<file path="config.mk">
export PLATFORM = ihp-sg13g2
export DESIGN_NAME = key_voice_scheduler
export DESIGN_NICKNAME = d
export VERILOG_FILES = /design/src/rtl/key_voice_scheduler.sv
export SDC_FILE = /design/constraint.sdc
export NUM_CORES = 1
export LEC_CHECK = 0
export BUFFER_PORTS_ARGS = -buffer_cell sg13g2_buf_2
export CAP_MARGIN = 20
export CORE_UTILIZATION = 45
export DETAILED_ROUTE_END_ITERATION = 8
export GPL_TIMING_DRIVEN = 1
export PLACE_DENSITY = 0.69
export SLEW_MARGIN = 5
export SYNTH_ARGS = -nofsm -noshare
export SYNTH_HDL_FRONTEND = slang
export SYNTH_SLANG_ARGS = --single-unit
</file>
<file path="constraint.sdc">
create_clock -name clk -period 1.8 [get_ports clk]
set_clock_uncertainty 0.2 [all_clocks]
set_input_delay 0.09 -clock clk [delete_from_list [all_inputs] [get_ports clk]]
set_output_delay 0.09 -clock clk [all_outputs]
set_load 0.005 [all_outputs]
</file>
<file path="src/rtl/key_voice_scheduler.sv">
// key_voice_scheduler
// Shares a small pool of square-wave voices among 13 keyboard keys. A scan
// walks the synchronized key vector one key per cycle. It allocates free
// voices to new presses and frees voices on release. Each voice's half-period
// (note constant / 2*scale) comes from a bit-serial restoring divider.
// Optional feature macro: VOICE_STEAL_EN (steal the oldest voice when all are busy).
module key_voice_scheduler #(
    parameter int NUM_VOICES = 4,
    parameter int CNT_W      = 32
) (
    input  logic                             clk,
    input  logic                             reset_n,
    input  logic [12:0]                      KEYBOARD,
    input  logic [2:0]                       scale,
    output logic [NUM_VOICES-1:0][CNT_W-1:0] voice_period,
    output logic [NUM_VOICES-1:0][3:0]       voice_key,
    output logic [NUM_VOICES-1:0]            voice_active,
    output logic [NUM_VOICES-1:0]            voice_update,
    output logic                             busy
);
    localparam int CNT_IW = $clog2(CNT_W + 1);

    typedef enum logic [1:0] {SCAN, DIV, WRITE} state_t;

    function automatic logic [17:0] note_const(input logic [3:0] k);
        case (k)
            4'd0:    note_const = 18'd191113;
            4'd1:    note_const = 18'd180387;
            4'd2:    note_const = 18'd170262;
            4'd3:    note_const = 18'd160706;
            4'd4:    note_const = 18'd151686;
            4'd5:    note_const = 18'd143173;
            4'd6:    note_const = 18'd135137;
            4'd7:    note_const = 18'd127553;
            4'd8:    note_const = 18'd120394;
            4'd9:    note_const = 18'd113636;
            4'd10:   note_const = 18'd107258;
            4'd11:   note_const = 18'd101238;
            4'd12:   note_const = 18'd95556;
            default: note_const = 18'd0;
        endcase
    endfunction

    // A scale of 0 behaves as 1 so the divisor is never zero
    function automatic logic [2:0] eff_scale(input logic [2:0] s);
        return (s == 3'd0) ? 3'd1 : s;
    endfunction

    state_t                   state, state_next;
    logic [12:0]              key_p0, key_p1;
    logic [2:0]               scale_p0, scale_p1;
    logic [3:0]               idx;
    logic [12:0]              assigned;
    logic [12:0][2:0]         owner;
    logic [2:0]               scale_lat;
    logic                     refresh;
    logic [CNT_IW-1:0]        cnt;
    logic [2:0]               tgt;
    logic [CNT_W-1:0]         dq;
    logic [3:0]               rem;
    logic [3:0]               divisor;
    logic [4:0]               rem_shift;

    logic                     key_now, asg_now, locked_now;
    logic                     free_found, alloc_ok;
    logic [2:0]               free_v, alloc_v, target_v;
    logic                     start_div, do_release, advance;

    assign key_now   = key_p1[idx];
    assign asg_now   = assigned[idx];
    assign target_v  = asg_now ? owner[idx] : alloc_v;
    assign rem_shift = {rem, dq[CNT_W-1]};
    assign busy      = (state == DIV) || (state == WRITE);

    // Lowest-index inactive voice
    always_comb begin
        free_found = 1'b0;
        free_v     = 3'd0;
        for (int v = NUM_VOICES - 1; v >= 0; v--) begin
            if (!voice_active[v]) begin
                free_found = 1'b1;
                free_v     = 3'(v);
            end
        end
    end

`ifdef VOICE_STEAL_EN
    function automatic logic [2:0] sat_inc(input logic [2:0] a);
        return (a == 3'd7) ? a : a + 3'd1;
    endfunction

    logic [NUM_VOICES-1:0][2:0] age;
    logic [12:0]                locked;
    logic [2:0]                 oldest_v, oldest_age;
    logic                       start_alloc, steal_now;

    assign alloc_ok    = 1'b1;
    assign locked_now  = locked[idx];
    assign alloc_v     = free_found ? free_v : oldest_v;
    assign start_alloc = start_div && !asg_now;
    assign steal_now   = start_alloc && !free_found;

    // Oldest voice; strict compare keeps ties on the lowest index
    always_comb begin
        oldest_v   = 3'd0;
        oldest_age = age[0];
        for (int v = 1; v < NUM_VOICES; v++) begin
            if (age[v] > oldest_age) begin
                oldest_v   = 3'(v);
                oldest_age = age[v];
            end
        end
    end

    // Voice ages and the lock that keeps a stolen, still-held key silent
    always_ff @(posedge clk or negedge reset_n) begin
        if (!reset_n) begin
            age    <= '0;
            locked <= '0;
        end else begin
            if (start_alloc) begin
                for (int v = 0; v < NUM_VOICES; v++) begin
                    if (3'(v) == alloc_v)  age[v] <= 3'd0;
                    else if (voice_active[v]) age[v] <= sat_inc(age[v]);
                end
            end
            if (steal_now) begin
                for (int v = 0; v < NUM_VOICES; v++)
                    if (3'(v) == alloc_v) locked[voice_key[v]] <= 1'b1;
            end
            if (state == SCAN && !key_now) locked[idx] <= 1'b0;
        end
    end
`else
    assign alloc_ok   = free_found;
    assign locked_now = 1'b0;
    assign alloc_v    = free_v;
`endif

    // Two-flop synchronizers for the asynchronous key vector and scale
    always_ff @(posedge clk or negedge reset_n) begin
        if (!reset_n) begin
            key_p0   <= '0;
            key_p1   <= '0;
            scale_p0 <= '0;
            scale_p1 <= '0;
        end else begin
            key_p0   <= KEYBOARD;
            key_p1   <= key_p0;
            scale_p0 <= scale;
            scale_p1 <= scale_p0;
        end
    end

    // FSM state register
    always_ff @(posedge clk or negedge reset_n) begin
        if (!reset_n) state <= SCAN;
        else          state <= state_next;
    end

    // FSM next state and per-cycle scan decisions
    always_comb begin
        state_next = state;
        start_div  = 1'b0;
        do_release = 1'b0;
        advance    = 1'b0;
        case (state)
            SCAN: begin
                if (key_now && !asg_now && !locked_now && alloc_ok) begin
                    start_div  = 1'b1;
                    state_next = DIV;
                end else if (!key_now && asg_now) begin
                    do_release = 1'b1;
                    advance    = 1'b1;
                end else if (key_now && asg_now && refresh) begin
                    start_div  = 1'b1;
                    state_next = DIV;
                end else begin
                    advance = 1'b1;
                end
            end
            DIV:     if (cnt == CNT_IW'(CNT_W - 1)) state_next = WRITE;
            WRITE: begin
                advance    = 1'b1;
                state_next = SCAN;
            end
            default: state_next = SCAN;
        endcase
    end

    // Scan index, iteration counter and scale-change refresh tracking
    always_ff @(posedge clk or negedge reset_n) begin
        if (!reset_n) begin
            idx       <= 4'd0;
            cnt       <= '0;
            scale_lat <= 3'd1;
            refresh   <= 1'b0;
        end else begin
            if (start_div)          cnt <= '0;
            else if (state == DIV)  cnt <= cnt + 1'b1;
            if (advance) begin
                if (idx == 4'd12) begin
                    idx <= 4'd0;
                    if (eff_scale(scale_p1) != scale_lat) begin
                        scale_lat <= eff_scale(scale_p1);
                        refresh   <= 1'b1;
                    end else begin
                        refresh <= 1'b0;
                    end
                end else begin
                    idx <= idx + 4'd1;
                end
            end
        end
    end

    // Restoring divider: dividend shifts out of dq as quotient bits shift in
    always_ff @(posedge clk) begin
        if (start_div) begin
            dq      <= CNT_W'(note_const(idx));
            rem     <= 4'd0;
            divisor <= {eff_scale(scale_p1), 1'b0};
            tgt     <= target_v;
        end else if (state == DIV) begin
            if (rem_shift >= {1'b0, divisor}) begin
                rem <= 4'(rem_shift - {1'b0, divisor});
                dq  <= {dq[CNT_W-2:0], 1'b1};
            end else begin
                rem <= rem_shift[3:0];
                dq  <= {dq[CNT_W-2:0], 1'b0};
            end
        end
    end

    // Voice outputs and key ownership: release clears, WRITE publishes, steal evicts
    always_ff @(posedge clk or negedge reset_n) begin
        if (!reset_n) begin
            voice_period <= '0;
            voice_key    <= '0;
            voice_active <= '0;
            voice_update <= '0;
            assigned     <= '0;
            owner        <= '0;
        end else begin
            voice_update <= '0;
            if (do_release) begin
                for (int v = 0; v < NUM_VOICES; v++) begin
                    if (3'(v) == owner[idx]) begin
                        voice_period[v] <= '0;
                        voice_key[v]    <= 4'd0;
                        voice_active[v] <= 1'b0;
                        voice_update[v] <= 1'b1;
                    end
                end
                assigned[idx] <= 1'b0;
            end
            if (state == WRITE) begin
                for (int v = 0; v < NUM_VOICES; v++) begin
                    if (3'(v) == tgt) begin
                        voice_period[v] <= dq;
                        voice_key[v]    <= idx;
                        voice_active[v] <= 1'b1;
                        voice_update[v] <= 1'b1;
                    end
                end
                assigned[idx] <= 1'b1;
                owner[idx]    <= tgt;
            end
`ifdef VOICE_STEAL_EN
            if (steal_now) begin
                for (int v = 0; v < NUM_VOICES; v++)
                    if (3'(v) == alloc_v) assigned[voice_key[v]] <= 1'b0;
            end
`endif
        end
    end

endmodule

</file>
### After elaboration in Yosys (flattened, before gate mapping)

Memories as Yosys holds them, arrays and structs flattened.
Cells that the tools add are included.

* add/subtract/negate cells: 3
* magnitude comparators: 3
* equality and inequality tests: 14
* muxes and demuxes: 87
* bitwise operators: 3
* reductions and logical operators: 17

Operator list (number)
* $mux 128: 2
* $mux 32: 8
* $mux 4: 14
* $bwmux 39: 1
* $mux 18: 2
* $mux 1: 35
* $mux 16: 2
* $mux 13: 2
* $mux 3: 5
* $mux 2: 7
* $and 13x13->13: 1
* $not 13->13: 1
* $or 13x13->13: 1
* $bmux 3 s4: 1
* $demux 3 s4: 1
* $eq 2x3->1 const A: 4
* $mux 6: 2
* $logic_not 3->1: 3
* $bmux 1 s4: 2
* $add 6x1->6 const B: 1
* $eq 1x3->1 const A: 2
* $eq 6x5->1 const B: 1
* $logic_and 1x1->1: 6
* $ne 3x3->1 const B: 2
* 19 further kinds: 21

* register bits after elaboration: 294
* memory bits (read-only): 288
* input bits: 18
* output and inout bits: 153
* word-level logic and storage cells: 166
* memories: 1

Memory list
* (name not given): depth 16, width 18, rd ports 1, clocked after Yosys merged registers in 0, write ports 0, RTL line 26 `case (k)`

### Longest topological paths before layout

* word-level depth: 10
* depth in mapped cells: 13
* depth with buffers taken out: 7

### Worst setup path after synthesis

OpenSTA, ideal clock, no wires.

* path type: reg2reg
* start: register idx[0]
* end: register voice_period[55] (netlist name)
* library setup time: 0.118 ns
* data arrival time: 1.578 ns
* data required time: 1.482 ns
* setup slack: -0.096 ns
* cell stages (with the launch flop): 12
* buffers on the path: 4
* period minus slack after synthesis: 1.896 ns
* path through: dfrbpq_1 > buf_16 > buf_16 > mux4_1 > mux2_1 > a221oi_1 > nor2b_1 > nand4_1 > nor3_2 > buf_8 > buf_16 > nor2_2

* word-level cells in the longest chain between the ends: 10
* elaborated cells on any way between the ends: 19
* classes of those cells: eq/ne: 1; mux: 13; reduce/logical: 5

RTL lines
* start, declared: RTL line 52 `logic [3:0] idx;`
* start signal, assigned: RTL line 211 `idx <= idx + 4'd1;`
* $bmux 1 s4, on equally long branches: RTL line 69, 70
* $mux 1, on equally long branches: RTL line 69, 70
* $logic_not 1->1, on equally long branches: RTL line 172, 169
* $logic_and 1x1->1, on equally long branches: RTL line 172, 169
* $mux 1 / $logic_and 1x1->1 (equally long branches): RTL line 172, 169
* $mux 1: RTL line 169 `if (key_now && !asg_now && !locked_now && alloc_ok) begin`
* $mux 1: RTL line 167 `case (state)`
* $mux 128 *: RTL line 246 `if (do_release) begin`
* $mux 32: RTL line 259 `if (3'(v) == tgt) begin`
* $mux 128 *: RTL line 257 `if (state == WRITE) begin`
* end signal, assigned by index: RTL line 260 `voice_period[v] <= dq;`
* end, declared: RTL line 15 `output logic [NUM_VOICES-1:0][CNT_W-1:0] voice_period,`

Every way passes the cells marked *; elsewhere a longest branch is shown, timed or not. The select of a mux whose other input is x is not followed.
A chain may end at the register's enable or synchronous reset.

### Worst setup path after layout

* start: register idx[0]
* end: register voice_period[74] (netlist name)

Same word-level chain as after synthesis.

==> impl_metrics.tcl <==
set metrics [dict create \
    vias 10900 \
    wl_metal3_mm 25.0 \
    worst_slew_pin_slew_ps 360 \
    seqCellArea_sq_mm 0.0144 \
    syn_to_final_growth_pct 31.3 \
    ant_nets 0 \
    required_ps 1790 \
    ys_types 38 \
    crit_path_max_incr_delay_ps 240 \
    syn_area_sq_mm 0.0245 \
    hold_viol_final 1 \
    cp_max_fo 7 \
    pin_count 171 \
    ys_seq_elements 294 \
    start_kind "flop" \
    path_class "reg -> reg" \
    finalCriticalPeriod_ps 2100 \
    setup-violations-final 217 \
    grt_pass1_vias 11200 \
    violations "negative hold slack, negative setup slack" \
    wl_metal4_mm 1.51 \
    worst_r2r_path_depth 13 \
    arrival_ps 2080 \
    synth-main-ff-cell "dfrbpq_1" \
    htreeDepth 3 \
    start_util_pct 45.6 \
    cts_tree "built" \
    viasPerCell 6.13 \
    fin_crit_sh_pct 117 \
    wl_mm 54.7 \
    grt_usage_pct 9.58 \
    synth.avg_cell_area_sq_um 18.8 \
    relSlewSlack_pct 85.7 \
    fmax_ghz 0.477 \
    status "complete, but fails checks" \
    drt_iter0_markers 472 \
    hold_depth 0 \
    die_y_um 268 \
    gp_congestion 0.518 \
    wl_metal2_mm 28.2 \
    nets 1800 \
    syn_inst 1299 \
    detail_route.wl_per_cell_um 30.7 \
    ys_warn_count 1 \
    remaining_drc_errors 0 \
    hp-class "reg -> reg" \
    gr-total-overflow 0 \
    seq_area_frac_synth_pct 58.9 \
    multi_input_area_sq_mm 0.00937 \
    p_leak_uw 1.62 \
    layout-drive-gt1-share_pct 27.7 \
    p_per_area_mw_per_mm2 614 \
    die_area_sq_mm 0.0719 \
    n_antenna_cell 0 \
    critPathCaptureType "flop" \
    design_area_sq_mm 0.0321 \
    slew_viol_final 0 \
    placed_area_sq_mm 0.0276 \
    crit_family "buffers and inverters" \
    cp_slowest_cell "mux4_1" \
    grt_pass1_wl_mm 81.9 \
    clockBufferDepth 3 \
    dp_hpwl_mm 39.6 \
    portBuffers 170 \
    coreArea_sq_mm 0.0537 \
    die_w_um 268 \
    antenna_found_initial 0 \
    fin_hold_ws_ps -3.19 \
    cts_made_buffers 46 \
    root_buffer "buf_8" \
    rsz0062_at_grt "yes" \
    ir_drop_mv 9.47 \
    path_buf_inv 6 \
    fin_ws_ps -298 \
    drt_pre_antenna_iters 5 \
    final_core_util_pct 59.8 \
    fill_cells 2627 \
    grt_max_degree 9 \
    taps 0 \
    clock-sinks 294 \
    worst-path-stages 13 \
    worstSkewPairLatency_ps 310 \
    maxCapViolCount 0 \
    path_cells "buf_16 -> buf_1 -> mux4_1 -> mux2_1 -> a221oi_1 -> and2_1 -> nand4_1 -> buf_2 -> buf_8 -> nor2b_2 -> buf_8 -> buf_1 -> nor3_2" \
    path_clk_slew_ps 30 \
    drv_fanout 0 \
    std_cell_rows 61 \
]
power by group:
group	internal, uW	total, uW	switching (uW)
clock network	3590	5470	1890
logic	2020	3930	1910
registers	9700	10300	626
total	15300	19700	4420
registers in the layout, indices dropped and copies added, names as in the netlist, 4 cells and up:
name	cells
voice_update	4
key_p1	13
assigned	13
rem	4
idx	4
voice_active	4
owner	39
voice_period	128
key_p0	13
cnt	6
dq	32
voice_key	16
synthesized netlist by cell type (7+ instances only):
cell,count,area (sq um)
mux4_1,11,419
nor2_2,30,327
mux2_1,61,1110
dfrbpq_1,294,14400
nor2b_1,15,136
o21ai_1,46,417
nand2_1,40,290
or2_1,8,72.6
nand4_1,10,109
nor4_1,7,76.2
buf_2,17,154
nand3_1,38,345
a221oi_1,7,102
nand2b_1,18,163
nor2_1,258,1870
and2_1,57,517
inv_1,19,103
a21o_1,27,343
a21oi_1,55,499
buf_8,13,307
nor3_1,124,1120
buf_1,81,588
a22oi_1,22,239
cell usage in the layout, fill, tap and decap left out, types with 31 or more instances in the layout:
master,synthesis,layout
mux2_1,61,61
nor2_2,30,39
dlygate4sd3_1,0,31
buf_16,6,56
o21ai_1,46,46
nand3_1,38,38
and2_1,57,56
buf_1,81,204
nor3_2,1,103
tiehi,1,42
a21oi_1,55,51
nor2_1,258,249
dfrbpq_1,294,293
nand2_1,40,40
buf_2,17,210
buf_8,13,58
per-layer routing:
metal	global-route usage (%)	share of wire, %
Metal3	16.0	46
Metal2	23.0	52
Metal4	0.0119	2.8
Metal5	0	0.027
final cells by class:
cell class / instances / area share (%)
inverters: 21 / 0.367
tie cells: 42 / 0.949
repair buffers: 517 / 18.3
flip-flops and latches: 294 / 44.9
clock inverters: 1 / 0.0226
clock buffers: 49 / 6.31
multi-input cells: 860 / 29.2
per-stage QoR:
step | instances | setup TNS (ps) | hold WS, ps | worst slack (ps) | total power, uW
CTS | 1766 | -36920 | 2.66 | -236 | 19400
floorplan | 1340 | -1370 | -77.8 | -29.4 | 12600
global placement | 1666 | -31920 | -19.2 | -264 | 13800
detailed placement | 1666 | -35900 | -19.0 | -296 | 13900
finish | 1784 | -52380 | -3.19 | -298 | 19700
global route | 1784 | -68590 | 11.8 | -373 | 20400
path summary, 6_finish.rpt:
| path | start | end | slack [ps] |
|---|---|---|---|
| setup / recovery | idx[0] | voice_period[74] | -300 |
| hold / removal | key_p0[11] | key_p1[11] | -3 |
| setup reg to reg | idx[0] | voice_period[74] | -300 |
| hold reg to reg | key_p0[11] | key_p1[11] | -3 |
| max in group asynchronous | reset_n | voice_period[118] | 520 |
| min in group asynchronous | reset_n | voice_period[60] | 210 |
what timing repair did:
action / CTS / global route
endpoints found under the setup margin: 220 / 223
hold buffers: 31 / 0
pin swaps: 67 / 63
setup buffers: 19 / 22
hold endpoints to repair: 32 / 0
cloned: 0 / 0
resized for setup: 107 / 97
cells by family after synthesis:
group / share of synthesized area [%]
xor+xnor: 0.475
mux: 6.24
simple gates: 21.6
compound gates: 6.54
flops: 58.9
other cells: 0.0297
buf+inv: 6.24
Power figures use the tool's default switching activity.
